## src/rtl/adc_scan_sequencer.sv

```systemverilog
// ---------------------------------------------------------------------------
// adc_scan_sequencer
//
// Walks the enabled channels of an 8-channel SPI ADC once per sample tick.
// For each enabled channel (ascending order) it issues a conversion request,
// waits for the result (or abandons it after TIMEOUT cycles), stores the
// result in a per-channel bank and announces it with a tagged strobe.
//
// Ports
//   clk, rst_n     : clock, synchronous active-low reset
//   enable         : scanning enabled; tick generator runs only while high
//   chan_mask      : bit i includes channel i in the scan (latched per tick)
//   sample_div     : tick period minus 1 in clk cycles
//   clr_flags      : one-cycle pulse clearing overrun / timeout_err
//   conv_start     : one-cycle conversion request to the SPI interface
//   conv_addr      : channel address, stable from conv_start to conv_done
//   conv_done      : one-cycle completion pulse, conv_data valid with it
//   conv_data      : 12-bit conversion result
//   sample_valid   : one-cycle strobe, result just stored
//   sample_chan    : channel of sample_data
//   sample_data    : result just stored
//   scan_done      : one-cycle pulse at the end of every scan
//   rd_addr        : result bank read address
//   rd_data        : result[rd_addr], one cycle latency
//   busy           : high while a scan is in progress
//   overrun        : sticky, a tick arrived while a scan was in progress
//   timeout_err    : sticky, a conversion was abandoned
// ---------------------------------------------------------------------------
module adc_scan_sequencer #(
  parameter int DIV_W   = 16,
  parameter int TIMEOUT = 64,
  parameter int NCH     = 8
) (
  input  logic             clk,
  input  logic             rst_n,
  input  logic             enable,
  input  logic [NCH-1:0]   chan_mask,
  input  logic [DIV_W-1:0] sample_div,
  input  logic             clr_flags,
  output logic             conv_start,
  output logic [2:0]       conv_addr,
  input  logic             conv_done,
  input  logic [11:0]      conv_data,
  output logic             sample_valid,
  output logic [2:0]       sample_chan,
  output logic [11:0]      sample_data,
  output logic             scan_done,
  input  logic [2:0]       rd_addr,
  output logic [11:0]      rd_data,
  output logic             busy,
  output logic             overrun,
  output logic             timeout_err
);

  localparam int TO_W = $clog2(TIMEOUT + 1);

  typedef enum logic [2:0] {
    S_IDLE,
    S_WAIT_TICK,
    S_FIND,
    S_START,
    S_WAIT_DONE,
    S_NEXT
  } state_t;

  state_t           state_reg;
  logic [NCH-1:0]   scan_mask_reg;
  logic [2:0]       ptr_reg;
  logic [TO_W-1:0]  to_cnt_reg;
  logic [DIV_W-1:0] tick_cnt_reg;
  logic             conv_start_reg;
  logic [2:0]       conv_addr_reg;
  logic             sample_valid_reg;
  logic [2:0]       sample_chan_reg;
  logic [11:0]      sample_data_reg;
  logic             scan_done_reg;
  logic             busy_reg;
  logic             overrun_reg;
  logic             timeout_err_reg;
  logic [11:0]      rd_data_reg;

  logic             tick;
  logic [NCH-1:0]   ge_mask;
  logic [NCH-1:0]   cand;
  logic             found;
  logic [2:0]       sel_ch;
  logic             store_en;
  logic [11:0]      bank_word [NCH];

  // -------------------------------------------------------------------------
  // Tick generator. The >= compare lets the counter recover at once if
  // sample_div is lowered below the current count.
  // -------------------------------------------------------------------------
  assign tick = enable && (tick_cnt_reg >= sample_div);

  always_ff @(posedge clk) begin
    if (!rst_n) begin
      tick_cnt_reg <= '0;
    end else if (!enable || tick) begin
      tick_cnt_reg <= '0;
    end else begin
      tick_cnt_reg <= tick_cnt_reg + 1'b1;
    end
  end

  // -------------------------------------------------------------------------
  // Next-channel finder: lowest set bit of the latched mask at or above ptr.
  // -------------------------------------------------------------------------
  assign ge_mask = {NCH{1'b1}} << ptr_reg;
  assign cand    = scan_mask_reg & ge_mask;

  always_comb begin
    found  = 1'b0;
    sel_ch = '0;
    // Descending walk so the lowest candidate is the last one written.
    for (int i = NCH - 1; i >= 0; i--) begin
      if (cand[i]) begin
        found  = 1'b1;
        sel_ch = 3'(i);
      end
    end
  end

  // -------------------------------------------------------------------------
  // Scan FSM with registered outputs.
  // -------------------------------------------------------------------------
  always_ff @(posedge clk) begin
    if (!rst_n) begin
      state_reg        <= S_IDLE;
      scan_mask_reg    <= '0;
      ptr_reg          <= '0;
      to_cnt_reg       <= '0;
      conv_start_reg   <= 1'b0;
      conv_addr_reg    <= '0;
      sample_valid_reg <= 1'b0;
      sample_chan_reg  <= '0;
      sample_data_reg  <= '0;
      scan_done_reg    <= 1'b0;
      busy_reg         <= 1'b0;
      overrun_reg      <= 1'b0;
      timeout_err_reg  <= 1'b0;
    end else begin
      conv_start_reg   <= 1'b0;
      sample_valid_reg <= 1'b0;
      scan_done_reg    <= 1'b0;

      // Clear first so that a set later in this block takes priority.
      if (clr_flags) begin
        overrun_reg     <= 1'b0;
        timeout_err_reg <= 1'b0;
      end

      if (tick && state_reg != S_IDLE && state_reg != S_WAIT_TICK) begin
        overrun_reg <= 1'b1;
      end

      case (state_reg)
        S_IDLE: begin
          if (enable) begin
            state_reg <= S_WAIT_TICK;
          end
        end

        S_WAIT_TICK: begin
          if (!enable) begin
            state_reg <= S_IDLE;
          end else if (tick) begin
            if (chan_mask == '0) begin
              scan_done_reg <= 1'b1;
            end else begin
              scan_mask_reg <= chan_mask;
              ptr_reg       <= '0;
              state_reg     <= S_FIND;
              busy_reg      <= 1'b1;
            end
          end
        end

        S_FIND: begin
          if (found) begin
            conv_addr_reg  <= sel_ch;
            conv_start_reg <= 1'b1;
            state_reg      <= S_START;
          end else begin
            scan_done_reg <= 1'b1;
            busy_reg      <= 1'b0;
            state_reg     <= enable ? S_WAIT_TICK : S_IDLE;
          end
        end

        S_START: begin
          to_cnt_reg <= '0;
          state_reg  <= S_WAIT_DONE;
        end

        S_WAIT_DONE: begin
          if (conv_done) begin
            sample_valid_reg <= 1'b1;
            sample_chan_reg  <= conv_addr_reg;
            sample_data_reg  <= conv_data;
            state_reg        <= S_NEXT;
          end else if (to_cnt_reg == TO_W'(TIMEOUT - 1)) begin
            timeout_err_reg <= 1'b1;
            state_reg       <= S_NEXT;
          end else begin
            to_cnt_reg <= to_cnt_reg + 1'b1;
          end
        end

        S_NEXT: begin
          if (conv_addr_reg == 3'd7 || !enable) begin
            scan_done_reg <= 1'b1;
            busy_reg      <= 1'b0;
            state_reg     <= enable ? S_WAIT_TICK : S_IDLE;
          end else begin
            ptr_reg   <= conv_addr_reg + 3'd1;
            state_reg <= S_FIND;
          end
        end

        default: begin
          busy_reg  <= 1'b0;
          state_reg <= S_IDLE;
        end
      endcase
    end
  end

  // -------------------------------------------------------------------------
  // Result bank: one register per channel so reset can clear every entry.
  // -------------------------------------------------------------------------
  assign store_en = (state_reg == S_WAIT_DONE) && conv_done;

  genvar gi;
  generate
    for (gi = 0; gi < NCH; gi++) begin : g_bank
      logic [11:0] value_reg;

      always_ff @(posedge clk) begin
        if (!rst_n) begin
          value_reg <= '0;
        end else if (store_en && conv_addr_reg == 3'(gi)) begin
          value_reg <= conv_data;
        end
      end

      assign bank_word[gi] = value_reg;
    end
  endgenerate

  always_ff @(posedge clk) begin
    if (!rst_n) begin
      rd_data_reg <= '0;
    end else begin
      rd_data_reg <= bank_word[rd_addr];
    end
  end

  assign conv_start   = conv_start_reg;
  assign conv_addr    = conv_addr_reg;
  assign sample_valid = sample_valid_reg;
  assign sample_chan  = sample_chan_reg;
  assign sample_data  = sample_data_reg;
  assign scan_done    = scan_done_reg;
  assign rd_data      = rd_data_reg;
  assign busy         = busy_reg;
  assign overrun      = overrun_reg;
  assign timeout_err  = timeout_err_reg;

endmodule

```

## config.mk

```make
export PLATFORM = asap7
export DESIGN_NAME = adc_scan_sequencer
export DESIGN_NICKNAME = d
export VERILOG_FILES = /design/src/rtl/adc_scan_sequencer.sv
export SDC_FILE = /design/constraint.sdc
export NUM_CORES = 1
export LEC_CHECK = 0
export ABC_AREA = 1
export BUFFER_PORTS_ARGS = -buffer_cell BUFx4_ASAP7_75t_R
export CORE_MARGIN = 1
export CORE_UTILIZATION = 31
export CORNER = TC
export CTS_CLUSTER_SIZE = 28
export DETAILED_ROUTE_END_ITERATION = 10
export PLACE_DENSITY = 0.59
export SYNTH_ARGS = -nofsm -noshare
export SYNTH_HDL_FRONTEND = slang
export SYNTH_SLANG_ARGS = --single-unit
```

## constraint.sdc

```tcl
# times in ps, capacitances in fF
create_clock -name clk -period 400 [get_ports clk]
set_input_delay 60 -clock clk [delete_from_list [all_inputs] [get_ports clk]]
set_output_delay 60 -clock clk [all_outputs]
set_load 0.5 [all_outputs]
```

## asap7_excerpts/config.mk

```make
# Some lines of asap7/config.mk
# The design's config.mk overrides what is set with ?=.
export DONT_USE_CELLS          = *x1p*_ASAP7* *xp*_ASAP7*
export DONT_USE_CELLS          += SDF* ICG*
export IO_PLACER_H             ?= M4
export IO_PLACER_V             ?= M5
export PLACE_DENSITY ?= 0.60
export MIN_ROUTING_LAYER       ?= M2
export MIN_CLK_ROUTING_LAYER   ?= M4
export MAX_ROUTING_LAYER       ?= M7
```

## asap7_excerpts/tech.lef

```lef
# Some lines of asap7/lef/asap7_tech_1x_201209.lef
LAYER M1
  TYPE ROUTING ;
  DIRECTION VERTICAL ;
  PITCH 0.036 ;
  WIDTH 0.018 ;
END M1
LAYER M2
  TYPE ROUTING ;
  DIRECTION HORIZONTAL ;
  WIDTH 0.018 ;
  PITCH 0.045 0.036 ;
END M2
LAYER M3
  TYPE ROUTING ;
  DIRECTION VERTICAL ;
  PITCH 0.036 ;
  WIDTH 0.018 ;
END M3
LAYER M4
  TYPE ROUTING ;
  DIRECTION HORIZONTAL ;
  PITCH 0.048 ;
  WIDTH 0.024 ;
END M4
LAYER M5
  TYPE ROUTING ;
  DIRECTION VERTICAL ;
  PITCH 0.048 ;
  WIDTH 0.024 ;
END M5
LAYER M6
  TYPE ROUTING ;
  DIRECTION HORIZONTAL ;
  PITCH 0.064 ;
  WIDTH 0.032 ;
END M6
LAYER M7
  TYPE ROUTING ;
  DIRECTION VERTICAL ;
  PITCH 0.064 ;
  WIDTH 0.032 ;
  TYPE ROUTING ;
  DIRECTION VERTICAL ;
END M7
# Some lines of asap7/lef/asap7sc7p5t_28_R_1x_220121a.lef
SITE asap7sc7p5t
  CLASS CORE ;
  SIZE 0.054 BY 0.270 ;
END asap7sc7p5t
```

## asap7_excerpts/setRC.tcl

```tcl
# Some lines of asap7/setRC.tcl
# Resistance in kohm and capacitance in fF, per um of wire. Final timing uses extracted values instead.
set_layer_rc -layer M2 -resistance 4.62311E-02 -capacitance 1.84542E-01
set_layer_rc -layer M3 -resistance 3.63251E-02 -capacitance 1.53955E-01
set_layer_rc -layer M4 -resistance 2.03083E-02 -capacitance 1.89434E-01
set_layer_rc -layer M5 -resistance 1.93005E-02 -capacitance 1.71593E-01
set_layer_rc -layer M6 -resistance 1.18619E-02 -capacitance 1.76146E-01
set_layer_rc -layer M7 -resistance 1.25311E-02 -capacitance 1.47030E-01
set_wire_rc -signal -resistance 3.23151E-02 -capacitance 1.73323E-01
set_wire_rc -clock -resistance 5.13971E-02 -capacitance 1.44549E-01
```

## asap7_excerpts/cells.lib

```liberty
/* Excerpt of the cell library that the flow read, with its values unchanged. Cells: for some kinds
   of gate, the type with the most total area after synthesis of run 1. Some cells of the worst
   setup path after layout of run 1 are included. Some of that path's arcs have their delay table,
   with only the index points near the path's slews and loads. Where several tables fit an arc's
   edges, the slowest sets its delay; tables that set no delay on this path are left out. The other
   tables are samples, cut to their first index points. Units and nominal conditions, the same in
   each file, are given once. Everything else is left out. */
/* asap7/lib/NLDM/asap7sc7p5t_AO_RVT_TT_nldm_211120.lib.gz */
library (asap7sc7p5t_AO_RVT_TT_nldm_211120) {
  delay_model : table_lookup;
  capacitive_load_unit (1,ff);
  leakage_power_unit : "1pW";
  time_unit : "1ps";
  voltage_unit : "1V";
  nom_temperature : 25;
  nom_voltage : 0.7;
  operating_conditions (PVT_0P7V_25C) {
    process : 1;
    temperature : 25;
    voltage : 0.7;
  }
  cell (AO21x1_ASAP7_75t_R) {
    area : 0.08748;
    leakage_power () {
      value : 121.333;
    }
    pin (Y) {
      direction : output;
      function : "(A1 * A2) + (B)";
    }
    pin (A1) {
      direction : input;
      capacitance : 0.556025;
      rise_capacitance : 0.556025;
      fall_capacitance : 0.547479;
    }
    pin (A2) {
      direction : input;
      capacitance : 0.57002;
      rise_capacitance : 0.57002;
      fall_capacitance : 0.56961;
    }
    pin (B) {
      direction : input;
      capacitance : 0.570737;
      rise_capacitance : 0.56451;
      fall_capacitance : 0.570737;
    }
  }
}
/* asap7/lib/NLDM/asap7sc7p5t_INVBUF_RVT_TT_nldm_220122.lib.gz */
library (asap7sc7p5t_INVBUF_RVT_TT_nldm_211120) {
  lu_table_template (delay_template_7x7_x1) {
    variable_1 : input_net_transition;
    variable_2 : total_output_net_capacitance;
  }
  cell (INVx1_ASAP7_75t_R) {
    area : 0.04374;
    pin (Y) {
      direction : output;
      function : "!A";
      timing () {
        related_pin : "A";
        timing_sense : negative_unate;
        timing_type : combinational;
        cell_rise (delay_template_7x7_x1) {
          index_1 ("40, 80, 160");
          index_2 ("5.76, 11.52, 23.04");
          values ( \
            "39.9619, 62.513, 107.798", \
            "54.3196, 77.9532, 123.03", \
            "74.7708, 106.1, 154.007" \
          );
        }
      }
    }
    pin (A) {
      direction : input;
      capacitance : 0.619928;
      rise_capacitance : 0.619928;
      fall_capacitance : 0.619647;
    }
  }
}
/* asap7/lib/NLDM/asap7sc7p5t_OA_RVT_TT_nldm_211120.lib.gz */
library (asap7sc7p5t_OA_RVT_TT_nldm_211120) {
  lu_table_template (delay_template_7x7_x1) {
    variable_1 : input_net_transition;
    variable_2 : total_output_net_capacitance;
  }
  cell (OA21x2_ASAP7_75t_R) {
    area : 0.10206;
    pin (Y) {
      direction : output;
      function : "(A1 * B) + (A2 * B)";
      timing () {
        related_pin : "B";
        timing_sense : positive_unate;
        timing_type : combinational;
        when : "(A1 * !A2)";
        cell_rise (delay_template_7x7_x1) {
          index_1 ("10, 20");
          index_2 ("1.44, 2.88");
          values ( \
            "22.9436, 26.6196", \
            "25.2324, 28.9025" \
          );
        }
      }
    }
    pin (A1) {
      direction : input;
      capacitance : 0.554684;
      rise_capacitance : 0.547145;
      fall_capacitance : 0.554684;
    }
    pin (A2) {
      direction : input;
      capacitance : 0.584891;
      rise_capacitance : 0.583924;
      fall_capacitance : 0.584891;
    }
    pin (B) {
      direction : input;
      capacitance : 0.572654;
      rise_capacitance : 0.572654;
      fall_capacitance : 0.565111;
    }
  }
}
/* asap7/lib/NLDM/asap7sc7p5t_SEQ_RVT_TT_nldm_220123.lib */
library (asap7sc7p5t_SEQ_RVT_TT_nldm_220123) {
  lu_table_template (delay_template_7x7) {
    variable_1 : input_net_transition;
    variable_2 : total_output_net_capacitance;
  }
  power_lut_template (passive_power_template_7x1) {
    variable_1 : input_transition_time;
  }
  cell (DFFHQNx1_ASAP7_75t_R) {
    area : 0.2916;
    leakage_power () {
      value : 229.737;
    }
    pin (QN) {
      direction : output;
      function : "IQN";
      timing () {
        related_pin : "CLK";
        timing_sense : non_unate;
        timing_type : rising_edge;
        cell_fall (delay_template_7x7) {
          index_1 ("10, 20");
          index_2 ("2.88, 5.76");
          values ( \
            "60.6831, 73.1098", \
            "63.9543, 76.3841" \
          );
        }
      }
    }
    pin (CLK) {
      direction : input;
      capacitance : 0.474736;
      rise_capacitance : 0.474467;
      fall_capacitance : 0.474736;
      internal_power () {
        when : "(!D * !QN)";
        fall_power (passive_power_template_7x1) {
          index_1 ("5, 10");
          values ( \
            "0.573837, 0.570405" \
          );
        }
      }
    }
    pin (D) {
      direction : input;
      capacitance : 0.558822;
      rise_capacitance : 0.558822;
      fall_capacitance : 0.555706;
    }
    ff (IQN,IQNN) {
      clocked_on : "CLK";
      next_state : "!D";
    }
  }
}
/* asap7/lib/NLDM/asap7sc7p5t_SIMPLE_RVT_TT_nldm_211120.lib.gz */
library (asap7sc7p5t_SIMPLE_RVT_TT_nldm_211120) {
  lu_table_template (delay_template_7x7_x1) {
    variable_1 : input_net_transition;
    variable_2 : total_output_net_capacitance;
  }
  power_lut_template (power_template_7x7_x1) {
    variable_1 : input_transition_time;
    variable_2 : total_output_net_capacitance;
  }
  cell (AND2x2_ASAP7_75t_R) {
    area : 0.08748;
    pin (Y) {
      direction : output;
      function : "(A * B)";
      timing () {
        related_pin : "B";
        timing_sense : positive_unate;
        timing_type : combinational;
        cell_fall (delay_template_7x7_x1) {
          index_1 ("40, 80");
          index_2 ("5.76, 11.52, 23.04");
          values ( \
            "39.3245, 49.0644, 67.8802", \
            "48.9381, 58.8166, 77.7734" \
          );
        }
      }
    }
    pin (A) {
      direction : input;
      capacitance : 0.483326;
      rise_capacitance : 0.483326;
      fall_capacitance : 0.470103;
    }
    pin (B) {
      direction : input;
      capacitance : 0.526322;
      rise_capacitance : 0.526025;
      fall_capacitance : 0.526322;
    }
  }
  cell (NAND2x1_ASAP7_75t_R) {
    area : 0.08748;
    leakage_power () {
      value : 91.2355;
    }
    pin (Y) {
      direction : output;
      function : "(!A) + (!B)";
      internal_power () {
        related_pin : "B";
        rise_power (power_template_7x7_x1) {
          index_1 ("5, 10, 20");
          index_2 ("0.72, 1.44, 2.88");
          values ( \
            "0.193895, 0.201608, 0.207855", \
            "0.186267, 0.19231, 0.1993", \
            "0.178721, 0.183319, 0.190284" \
          );
        }
      }
    }
    pin (A) {
      direction : input;
      capacitance : 0.990183;
      rise_capacitance : 0.990183;
      fall_capacitance : 0.953971;
    }
    pin (B) {
      direction : input;
      capacitance : 0.990331;
      rise_capacitance : 0.988843;
      fall_capacitance : 0.990331;
    }
  }
  cell (NAND2x2_ASAP7_75t_R) {
    area : 0.1458;
    pin (Y) {
      direction : output;
      function : "(!A) + (!B)";
      timing () {
        related_pin : "B";
        timing_sense : negative_unate;
        timing_type : combinational;
        cell_rise (delay_template_7x7_x1) {
          index_1 ("20, 40, 80");
          index_2 ("2.88, 5.76, 11.52");
          values ( \
            "16.9193, 22.8014, 34.3481", \
            "22.6464, 30.0821, 42.0118", \
            "30.8978, 40.9095, 56.0028" \
          );
        }
      }
    }
    pin (A) {
      direction : input;
      capacitance : 1.92205;
      rise_capacitance : 1.92205;
      fall_capacitance : 1.84754;
    }
    pin (B) {
      direction : input;
      capacitance : 2.03952;
      rise_capacitance : 2.03814;
      fall_capacitance : 2.03952;
    }
  }
}
```

; The excerpt's cells in the synthesized netlist of run 1
[synth_cells_by_type]
columns = cell_type, n, total_area_um2
row1 = DFFHQNx1, 169, 49.280
row2 = NAND2x1, 143, 12.510
row3 = AO21x1, 141, 12.335
row4 = INVx1, 104, 4.549
row5 = OA21x2, 39, 3.980
row6 = AND2x2, 15, 1.312
row7 = NAND2x2, 2, 0.292
row8 = types not in the excerpt (25), 375, 41.845
row9 = all cells, 988, 126.102

; Slew, load and delay along the final worst setup path of run 1
; Loads are pin plus wire capacitance. Wire resistance can move a delay away from a plain table lookup.
[layout_path_start]
path_kind = flip-flop to flip-flop
launch_clk_at_ps = 85.9
[layout_arcs]
columns = cell_type, pins, edges, wire_delay_in_ps, input_transition_ps, output_load_fF, cell_delay_ps, t_out_ps
row1 = DFFHQNx1, CLK -> QN, rise -> fall, 0.0, 17.3, 4.91, 71.7, 157.6
row2 = NAND2x2, B -> Y, fall -> rise, 0.4, 50.2, 3.93, 27.6, 185.6
row3 = NOR2x1, B -> Y, rise -> fall, 0.2, 31.9, 4.69, 29.7, 215.4
row4 = AND2x2, B -> Y, fall -> fall, 0.3, 48.2, 13.20, 51.8, 267.6
row5 = INVx1, A -> Y, fall -> rise, 4.1, 54.8, 9.87, 60.5, 332.2
row6 = OA21x2, A1 -> Y, rise -> rise, 2.9, 98.4, 0.89, 40.0, 375.2
row7 = OA21x2, B -> Y, rise -> rise, 0.1, 12.3, 0.63, 21.4, 396.7
[layout_path_end]
arrival_time_ps = 396.7
t_required_ps = 471.3
path_slack_ps = 74.6

==> results of run 1 <==
## metal layers
layer	track usage (%)	up-vias	wire length (µm)	share of wire, %
M5	2.05	0	95	3.6
M3	12.7	333	1260	48
M6	0	0	0	0
M4	1.65	62	144	5.5
M7	0	-	0	0
M1	-	3413	-	-
M2	15.9	4703	1140	43
## cells in the mapped netlist
| master | instances | area (µm²) |
|---|---|---|
| OAI21x1 | 25 | 2.92 |
| BUFx3 | 5 | 0.437 |
| NOR2x1 | 40 | 3.50 |
| BUFx2 | 48 | 3.50 |
| AND4x2 | 1 | 0.117 |
| OA21x2 | 39 | 3.98 |
| XNOR2x1 | 7 | 1.22 |
| XNOR2x2 | 7 | 1.12 |
| INVx1 | 104 | 4.55 |
| AND3x1 | 24 | 2.10 |
| BUFx8 | 1 | 0.175 |
| OR3x1 | 7 | 0.612 |
| DFFHQNx1 | 169 | 49.3 |
| OA211x2 | 98 | 11.4 |
| AND3x4 | 1 | 0.204 |
| BUFx6f | 7 | 1.02 |
| NAND3x1 | 16 | 2.57 |
| NAND2x1 | 143 | 12.5 |
| OR2x2 | 3 | 0.262 |
| INVx2 | 5 | 0.292 |
| BUFx12f | 1 | 0.262 |
| XOR2x2 | 9 | 1.44 |
| NAND2x2 | 2 | 0.292 |
| BUFx5 | 1 | 0.117 |
| AO21x1 | 141 | 12.3 |
| NOR3x1 | 6 | 0.962 |
| AND3x2 | 1 | 0.102 |
| OR4x1 | 3 | 0.306 |
| AOI211x1 | 1 | 0.175 |
| AOI21x1 | 50 | 5.83 |
| NOR2x2 | 8 | 1.17 |
| AND2x2 | 15 | 1.31 |
## worst min-delay path, cell delays in order
cell and delay, ps:
BUFx4 28, OAI21x1 10, AOI21x1 8
## metrics by stage
step	cell area (µm²)	setup slack (ps)	hold WS [ps]	total power [mW]
floorplan	126	110	51.4	0.594
global placement	135	79.1	53.5	0.623
detailed placement	135	79.0	53.3	0.623
CTS	141	77.8	4.09	1.08
global route	141	66.2	3.99	1.10
finish	141	74.6	7.50	1.07
## logic make-up (layout without fill, tap and decap cells)
group | after synthesis | after routing | synth area share (%)
compound gates | 354 | 354 | 29.1
buf+inv | 172 | 236 | 8.21
flops | 169 | 169 | 39.1
xor+xnor | 23 | 23 | 3.01
simple gates | 270 | 270 | 20.6
## repair_timing
item                      CTS  global route
setup buffers               0             0
hold endpoints to repair    1             0
hold buffers                1             0
## area by class of cell
class | count | area, µm²
sequential | 169 | 49.3
inverter | 109 | 4.86
multi-input combinational | 647 | 66.5
clock inverter | 11 | 2.00
fill | 1891 | 261
timing repair buffer | 95 | 9.68
clock buffer | 21 | 4.43
tap | 148 | 4.32
## how the worst max path moves through the flow
stage,start,endpoint,cells past startpoint
2_1_floorplan,tick_cnt_reg[14]$_SDFF_PP0_,scan_mask_reg[6]$_SDFFE_PN0P_,9
3_3_place_gp,state_reg[1]$_SDFFE_PN0P_,sample_data[0]$_SDFFE_PN0P_,6
3_5_place_dp,state_reg[0]$_SDFFE_PN0P_,sample_data[4]$_SDFFE_PN0P_,6
4_1_cts,state_reg[0]$_SDFFE_PN0P_,sample_data[0]$_SDFFE_PN0P_,6
5_1_grt,tick_cnt_reg[13]$_SDFF_PP0_,scan_mask_reg[7]$_SDFFE_PN0P_,8
6_report,state_reg[1]$_SDFFE_PN0P_,sample_data[0]$_SDFFE_PN0P_,6
## placed cells by master (no fill, tap or decap), types with 2 or more instances in the layout
cell and n:
AND2x2 15, AND3x1 24, AO21x1 141, AOI21x1 50, BUFx10 16, BUFx2 2, BUFx24 2, BUFx3 11
BUFx4 80, BUFx6f 4, CKINVDCx5p33 3, DFFHQNx1 169, INVx1 103, INVx2 6, INVx3 3, INVx5 2
NAND2x1 143, NAND2x2 2, NAND3x1 16, NOR2x1 40, NOR2x2 8, NOR3x1 6, OA211x2 98, OA21x2 39
OAI21x1 25, OR2x2 3, OR3x1 7, OR4x1 3, XNOR2x1 7, XNOR2x2 7, XOR2x2 9
## power by group
part	leakage (nW)	internal [mW]	switching, mW
Sequential	37.0	0.505	0.00257
Combinational	88.2	0.0422	0.0549
Clock	8.11	0.249	0.217
Total	133	0.796	0.274
==> summary.md, run 1 <==
| Metric | Value |
|---|---|
| Hold Fails Final Rpt | `0` |
| Mapped Area | `~130 µm²` |
| Vias in the first global route | `approximately 7700` |
| VDD IR max | `about 2.5 mV` |
| Max reg flops | `96` |
| CP endpoint kind | `flip-flop` |
| Pwr dens | `~7600 mW/mm²` |
| Post-synthesis sequential area ratio | `approximately 39%` |
| CP max stage delay | `72 ps` |
| Worst-Margin Slew | `238 ps` |
| Placed Instances | `between 1000 and 1500` |
| Setup violations, final | `0` |
| Placeable Area | `402 µm²` |
| Buffers on Ports | `79` |
| Row cnt | `74` |
| Worst hold start | `rst_n` |
| Crit-path max FO | `17` |
| Fraction of layout cells with a size suffix above 1 | `30.1%` |
| Hold worst-path end | `busy$_SDFFE_PN0P_` |
| Violation count after the first detailed-route iteration | `157` |
| Root Driver | `BUFx4` |
| Num CTS Buffers | `17` |
| Startpoint types | `flip-flop` |
| Synthesized instance count | `between 900 and 1000` |
| Reg2reg start | `state_reg[1]$_SDFFE_PN0P_` |
| GRT Util Overall | `under 10%` |
| Worst EP arrival | `~400 ps` |
| CP required | `471 ps` |
| Post-CTS sizing | `0` |
| Fin nets | `around 1100` |
| Hold Crit Class | `in -> reg` |
| H-tree levels | `4` |
| Register-to-register setup slack | `75 ps` |
| First-pass GRT wire length | `between 4000 and 5000 µm` |
| I/O pin total | `80` |
| Final GP Congestion | `about 0.56` |
| Die width | `between 20 and 25 µm` |
| Reg2reg end | `sample_data[0]$_SDFFE_PN0P_` |
| Final TNS setup | `0 ps` |
| Yosys warning count | `1` |
| Area Growth Syn to Fin | `11.8%` |
| Critical-path top delay cell | `DFFHQNx1` |
| Total routed wirelength | `around 2600 µm` |
| Final ANT Viol Nets | `0` |
| Gr ovfl total | `0` |
| Full die area | `491 µm²` |
| Max-slew violation count | `0` |
| Netlist cell types | `32` |
| Wire per inst | `about 2.2 µm` |
| Largest net degree at the start of global routing | `119` |
| Period minus WS final | `about 330 ps` |
| Skew-Pair Late Insertion Delay | `~87 ps` |
| Final period util | `roughly four fifths` |
| Initial core utilization | `between 30% and 40%` |
| Worst path cell trace | `NAND2x2 -> NOR2x1 -> AND2x2 -> INVx1 -> OA21x2 -> OA21x2` |
| Post-DR vias/cell | `7.09` |
| Maximum root-to-sink buffer count | `2` |
| Buf/Inv on CP | `1` |
| Die span in y | `about 22 µm` |
| Leakage power | `approximately 130 nW` |
| Max Freq | `approximately 3100 MHz` |
| DRC | `0` |
| Crit-path most repeated cell | `OA21x2` |
| Worst r2r path cells | `6` |
| CTS tree | `built` |
| Setup CP Type | `reg -> reg` |
| #FFs+latches synth | `about 170` |
| Syn_area_per_cell | `around 0.13 µm²` |
| RSZ-0062 raised after global routing | `false` |
| Final Core Density | `35.0%` |
| Clk_skew | `approximately 6.7 ps` |
| Clock sinks | `between 150 and 200` |
| Slew headroom | `approximately a quarter` |
| Post-DP HPWL | `between 1500 and 2000 µm` |
| Non-filler instance count after layout | `between 1000 and 1500` |
| DR vias | `approximately 8500` |
| Mapped Nets | `between 1000 and 1500` |
| Largest delay share family, worst path | `simple AND/OR/NAND/NOR gates` |
| # Max-Cap Violations | `0` |
| Drt first pass iters | `3` |
| Diodes inserted | `0` |
| Worst-path clk slew | `17 ps` |
| Hold Path Depth | `3` |
| Status | `completed` |
Power figures use the tool's default switching activity.
==> inputs of run 2 (changes only) <==
--- a/config.mk
+++ b/config.mk
@@ -5,7 +5,7 @@
 export SDC_FILE = /design/constraint.sdc
 export NUM_CORES = 1
 export LEC_CHECK = 0
-export ABC_AREA = 1
+export ABC_AREA = 0
 export BUFFER_PORTS_ARGS = -buffer_cell BUFx4_ASAP7_75t_R
 export CORE_MARGIN = 1
 export CORE_UTILIZATION = 31
==> constraint.sdc (replaced) <==
# times in ps, capacitances in fF
create_clock -name clk -period 320 [get_ports clk]
set_input_delay 48 -clock clk [delete_from_list [all_inputs] [get_ports clk]]
set_output_delay 48 -clock clk [all_outputs]
set_load 0.5 [all_outputs]
==> summary.md, run 2 <==
| Metric | Value |
|---|---|
| Reg2reg end | `ptr_reg[1]$_SDFFE_PN0P_` |
| Clock sinks | `between 150 and 200` |
| Fillers | `approximately 1700` |
| CP required | `398 ps` |
| Post-layout total power | `about 1.3 mW` |
| Synth Flop Type | `DFFHQNx1` |
| Final GP Congestion | `roughly 0.52` |
| Wire per inst | `2.16 µm` |
| Placeable Area | `380 µm²` |
| I/O pin total | `80` |
| Most frequent cell after synthesis | `NAND2x1` |
| Yosys warning count | `1` |
| Initial core utilization | `around a third` |
| Post-DP HPWL | `between 1500 and 2000 µm` |
| Gr ovfl total | `0` |
| Hold Crit Class | `in -> reg` |
| Die width | `about 22 µm` |
| Top cells by area, synth | `DFFHQNx1 41%, OA211x2 17%, NAND2x1 13%` |
| Startpoint types | `flip-flop` |
| PnR worst setup slack | `-7.68 ps` |
| Netlist cell types | `30` |
| Vias in the first global route | `~7700` |
| Hold Fails Final Rpt | `0` |
| WL M3 | `approximately 1200 µm` |
| Largest net degree at the start of global routing | `65` |
| Die span in y | `around 22 µm` |
| Fraction of layout cells with a size suffix above 1 | `~41%` |
| Hold worst-path end | `g_bank[3].value_reg[2]$_SDFFE_PN0P_` |
| Clock share of power | `around 45%` |
| Hold Path Depth | `2` |
| Reg2reg start | `tick_cnt_reg[12]$_SDFF_PP0_` |
| Max-slew violation count | `0` |
| VDD IR max | `5.06 mV` |
| Placed inst area | `131 µm²` |
| Area leader, netlist | `DFFHQNx1` |
| Root Driver | `BUFx4` |
| Placed Instances | `1141` |
| Internal power | `approximately 1 mW` |
| Post-DR vias/cell | `about 7.2` |
| Clk_skew | `roughly 6.1 ps` |
| Final Core Density | `36.6%` |
| First-pass GRT wire length | `between 3000 and 4000 µm` |
| Worst hold start | `conv_data[2]` |
| Worst r2r path cells | `8` |
| Register-to-register setup slack | `-8 ps` |
| GRT Util Overall | `6.68%` |
| Num CTS Buffers | `17` |
| Dpl ws | `-22.8 ps` |
| Commonest cells in the synthesized netlist | `181 x NAND2x1, 173 x OA211x2, 169 x DFFHQNx1` |
| Drt first pass iters | `4` |
| Violated checks | `setup timing` |
| Max reg flops | `96` |
| Slew headroom | `63.1%` |
| CTS tree | `built` |
| DRC | `0` |
| Final period util | `102%` |
| Seq pwr share | `47.2%` |
| Most frequent cells in the layout | `180 x NAND2x1, 173 x OA211x2, 169 x DFFHQNx1` |
| Fin nets | `1079` |
| Worst EP arrival | `approximately 400 ps` |
| Post-synthesis sequential area ratio | `between 40% and 50%` |
| Status | `finished, violations left` |
| Full die area | `roughly 470 µm²` |
| Skew-Pair Late Insertion Delay | `roughly 87 ps` |
| WL M2 | `approximately 1100 µm` |
| Most common cell after layout, fill and taps aside | `NAND2x1` |
| Synthesized instance count | `940` |
| Ys async rst share | `0%` |
| RSZ-0062 raised after global routing | `true` |
| Mapped Area | `119 µm²` |
| Layout Cell Area excl Fill | `around 140 µm²` |
| Crit-path max FO | `5` |
| Row cnt | `72` |
| Area Growth Syn to Fin | `16.9%` |
| Syn_area_per_cell | `0.127 µm²` |
| Leakage power | `about 140 nW` |
| Switching part of the total | `around a quarter` |
| DR vias | `approximately 8600` |
| #FFs+latches synth | `around 170` |
| Violation count after the first detailed-route iteration | `between 200 and 250` |
| Setup violations, final | `7` |
| Worst-Margin Slew | `~120 ps` |
| Period minus WS final | `about 330 ps` |
| # Max-Cap Violations | `0` |
| Pwr dens | `between 9000 and 10000 mW/mm²` |
| Diodes inserted | `0` |
| Final ANT Viol Nets | `0` |
| Buffers on Ports | `between 70 and 80` |
| Total routed wirelength | `roughly 2600 µm` |
| Max Freq | `roughly 3100 MHz` |
| Non-filler instance count after layout | `between 1000 and 1500` |
| Maximum root-to-sink buffer count | `2` |
| Worst-path clk slew | `a little under 20 ps` |
| H-tree levels | `4` |
| Setup CP Type | `reg -> reg` |
| Psw | `about 0.32 mW` |
| Mapped Nets | `984` |
| Comb pwr share | `under 10%` |
| Top-area cell type share of the netlist area | `~41%` |
| CP endpoint kind | `flip-flop` |
| M4 WL | `~190 µm` |
-- run 2: changes by cell type in the layout (fill, tap and decap cells not counted), moves of 29 or more --
cell	delta
AOI21x1	-43
OR3x1	+36
BUFx3	+29
NAND2x1	+37
AO21x1	-121
OA211x2	+75
-- run 2: how the worst max path moves through the flow --
stage	start	endpoint	slack, ps	cells past startpoint
after floorplan	tick_cnt_reg[0]$_SDFF_PP0_	tick_cnt_reg[14]$_SDFF_PP0_	-30	7
after global placement	sample_div[14]	scan_mask_reg[5]$_SDFFE_PN0P_	-20	8
after detailed placement	sample_div[14]	scan_mask_reg[3]$_SDFFE_PN0P_	-23	8
after CTS	tick_cnt_reg[12]$_SDFF_PP0_	ptr_reg[1]$_SDFFE_PN0P_	-7	8
after global routing	tick_cnt_reg[12]$_SDFF_PP0_	ptr_reg[1]$_SDFFE_PN0P_	-14	8
final	tick_cnt_reg[12]$_SDFF_PP0_	ptr_reg[1]$_SDFFE_PN0P_	-8	8
-- run 2: worst max-delay path: stages, from the launching register on --
cell and delay (ps):
DFFHQNx1 59, XNOR2x2 38, OR5x1 51, OR5x1 40, AO21x2 32, BUFx6f 22, AO31x2 22, AO21x1 22
OA211x2 34
-- run 2: power groups by stage --
stage          Sequential (mW)  Clock [mW]  Combinational [mW]
2_1_floorplan            0.658           0              0.0666
3_3_place_gp             0.658           0               0.105
3_5_place_dp             0.658           0               0.104
4_1_cts                  0.636       0.608               0.108
5_1_grt                  0.634       0.628               0.114
6_report                 0.635       0.601               0.108
-- run 2: logic make-up (layout without fill, tap and decap cells) --
kind of cell    Yosys count  after routing  synth area share (%)
buf+inv                 180            287                  8.31
fa+ha+maj                 4              4                 0.441
compound gates          234            235                  22.7
flops                   169            169                  41.4
simple gates            340            340                  25.4
xor+xnor                 13             13                  1.76
-- run 2: layout make-up --
class / count / area [µm²] / area share [%]
multi-input combinational: 592 / 60.3 / 43.3
inverter: 111 / 4.86 / 3.49
timing repair buffer: 144 / 14.6 / 10.4
sequential: 169 / 49.3 / 35.4
clock inverter: 12 / 1.41 / 1.02
clock buffer: 20 / 4.68 / 3.36
tap: 144 / 4.20 / 3.02
-- run 2: timing repair --
action | CTS | global route
hold endpoints to repair | 10 | 0
gates cloned | 1 | 1
resized for setup | 2 | 3
setup buffers | 5 | 3
hold buffers | 9 | 0
endpoints found under the setup margin | 16 | 19
pin swaps | 9 | 16
-- run 2: per-layer routing --
layer,GRT usage (%),vias to the layer above,part of all wire [%]
M1,-,3409,-
M2,16.2,4791,44
M3,12.8,354,47
M4,2.17,40,7.4
M5,1.42,0,1.7
M6,0,0,0
M7,0,-,0
-- run 2: metrics by stage --
stage,hold slack [ps],TNS (ps)
5_1_grt,2.06,-145
2_1_floorplan,63.8,-169
4_1_cts,5.19,-23.2
3_3_place_gp,70.3,-238
3_5_place_dp,70.5,-282
6_report,8.34,-15.0
==> inputs of run 3 (changes only) <==
==> constraint.sdc (replaced) <==
# times in ps, capacitances in fF
create_clock -name clk -period 320 [get_ports clk]
set_input_delay 64 -clock clk [delete_from_list [all_inputs] [get_ports clk]]
set_output_delay 64 -clock clk [all_outputs]
set_load 0.5 [all_outputs]
==> summary.md, run 3 (same netlist as run 2, synthesis figures left out) <==
| Metric | Value |
|---|---|
| Full die area | `between 400 and 500 µm²` |
| Buffers on Ports | `79` |
| # Max-Cap Violations | `0` |
| Root Driver | `BUFx4` |
| Worst EP arrival | `between 400 and 500 ps` |
| Leakage power | `143 nW` |
| Clk_skew | `around 7 ps` |
| I/O pin total | `80` |
| Fillers | `about 1800` |
| Violated checks | `setup timing` |
| Gr ovfl total | `0` |
| Clock sinks | `169` |
| Worst r2r path cells | `8` |
| First-pass GRT wire length | `4000 µm` |
| Pwr dens | `between 9000 and 10000 mW/mm²` |
| Reg2reg end | `ptr_reg[1]$_SDFFE_PN0P_` |
| Initial core utilization | `a little under a third` |
| RSZ-0062 raised after global routing | `true` |
| Setup violations, final | `9` |
| Crit-path most repeated cell | `OR5x1` |
| CTS tree | `built` |
| Hold worst-path end | `overrun$_SDFFE_PN0P_` |
| Post-DR vias/cell | `between 7 and 8` |
| Vias in the first global route | `7828` |
| Area Growth Syn to Fin | `17.3%` |
| Final period util | `103%` |
| Total routed wirelength | `about 2600 µm` |
| Final GP Congestion | `roughly 0.53` |
| Row cnt | `72` |
| Post-layout total power | `1.38 mW` |
| Diodes inserted | `0` |
| Wire per inst | `around 2.1 µm` |
| Worst path cell trace | `XNOR2x2 -> OR5x1 -> OR5x1 -> AO21x2 -> BUFx6f -> AO31x2 -> AO21x1 -> OA211x2` |
| CP max stage delay | `~59 ps` |
| Largest delay share family, worst path | `compound AO/OA/AOI/OAI gates` |
| Skew-Pair Late Insertion Delay | `87 ps` |
| Max Freq | `roughly 3000 MHz` |
| WHS | `16.9 ps` |
| Num CTS Buffers | `17` |
| Setup CP Type | `reg -> reg` |
| Largest net degree at the start of global routing | `50` |
| Crit-path max FO | `5` |
| Reg2reg start | `tick_cnt_reg[15]$_SDFF_PP0_` |
| Critical-path top delay cell | `DFFHQNx1` |
| CP endpoint kind | `flip-flop` |
| Fraction of layout cells with a size suffix above 1 | `approximately two fifths` |
| Slew headroom | `roughly 64%` |
| Startpoint types | `flip-flop` |
| Register-to-register setup slack | `-8 ps` |
| H-tree levels | `4` |
| VDD IR max | `approximately 4.2 mV` |
| Status | `finished, violations left` |
| Final ANT Viol Nets | `0` |
| Maximum root-to-sink buffer count | `2` |
| Post-DP HPWL | `~1700 µm` |
| CP required | `397 ps` |
| Period minus WS final | `328 ps` |
| Worst-Margin Slew | `approximately 120 ps` |
| GRT Util Overall | `under 10%` |
| DRC | `0` |
| Placeable Area | `between 300 and 400 µm²` |
| Hold Crit Class | `in -> reg` |
| DR vias | `between 8000 and 9000` |
| Worst hold start | `clr_flags` |
| Most common cell after layout, fill and taps aside | `NAND2x1` |
| Hold Path Depth | `3` |
| PnR worst setup slack | `-8.27 ps` |
| Hold Buf Count CTS | `0` |
| Fin nets | `approximately 1100` |
| Drt first pass iters | `3` |
| Most frequent cells in the layout | `180 x NAND2x1, 173 x OA211x2, 169 x DFFHQNx1` |
| Violation count after the first detailed-route iteration | `approximately 230` |
| Buf/Inv on CP | `1` |
| Max-slew violation count | `0` |
| Hold Fails Final Rpt | `0` |
| Die span in y | `about 22 µm` |
| Worst-path clk slew | `around 17 ps` |
| Max reg flops | `96` |
| Die width | `about 22 µm` |
| Final TNS setup | `-22.3 ps` |
==> run 3: cell count changes in the layout (fill, tap and decap cells not counted), sizes merged <==
| cell | change |
|---|---|
| INV | -6 |
| CKINVDC | +1 |
==> run 3: power by group <==
| group | switching [mW] | internal [mW] | leakage [nW] |
|---|---|---|---|
| clock network | 0.255 | 0.382 | 9.36 |
| logic | 0.0538 | 0.0535 | 96.4 |
| registers | 0.00320 | 0.632 | 37.1 |
| total | 0.312 | 1.07 | 143 |
==> run 3: repair_timing <==
action                     CTS  global route
gates cloned                 1             1
setup buffers                4             2
gates resized for setup      1             5
setup endpoints to repair   14            21
pin swaps                   17            14
==> run 3: final cells by class <==
class,count,area (µm²),area share (%)
Sequential cell,169,49.3,35.3
Multi-Input combinational cell,592,60.3,43.2
Tap cell,144,4.20,3.01
Timing Repair Buffer,139,14.2,10.2
Clock inverter,7,1.09,0.783
Clock buffer,25,5.61,4.02
Inverter,111,4.87,3.49
==> run 3: worst reg2reg max path, stage delays in order, from the launching register on <==
cell	delay (ps)
DFFHQNx1	59
XNOR2x2	40
OR5x1	48
OR5x1	39
AO21x2	32
BUFx6f	22
AO31x2	22
AO21x1	23
OA211x2	35
==> run 3: per-layer routing <==
layer  global-route usage, %  vias to the layer above  wire, µm  part of all wire, %
M1                         -                     3399         -                    -
M3                      12.7                      343      1190                   47
M7                         0                        -         0                    0
M5                      1.46                        0        52                  2.0
M2                      16.7                     4771      1130                   44
M4                      2.00                       45       175                  6.9
M6                         0                        0         0                    0
==> run 3: worst max-delay path by stage <==
stage	slack [ps]	depth (start not counted)	from	to
after floorplan	-30	7	tick_cnt_reg[0]$_SDFF_PP0_	tick_cnt_reg[14]$_SDFF_PP0_
after global placement	-35	8	sample_div[14]	scan_mask_reg[5]$_SDFFE_PN0P_
after detailed placement	-38	8	sample_div[14]	scan_mask_reg[5]$_SDFFE_PN0P_
after CTS	-7	8	tick_cnt_reg[12]$_SDFF_PP0_	ptr_reg[1]$_SDFFE_PN0P_
after global routing	-18	8	tick_cnt_reg[12]$_SDFF_PP0_	ptr_reg[1]$_SDFFE_PN0P_
final	-8	8	tick_cnt_reg[15]$_SDFF_PP0_	ptr_reg[1]$_SDFFE_PN0P_
==> run 3: per-stage QoR <==
stage | setup WS (ps) | instance area [µm²] | util (%) | cells
floorplan | -30.0 | 119 | - | 940
global placement | -34.6 | 132 | 34.7 | 1147
detailed placement | -37.6 | 132 | 34.7 | 1147
CTS | -7.40 | 139 | 36.6 | 1184
global route | -18.2 | 140 | 36.7 | 1187
finish | -8.27 | 140 | 36.7 | 1187
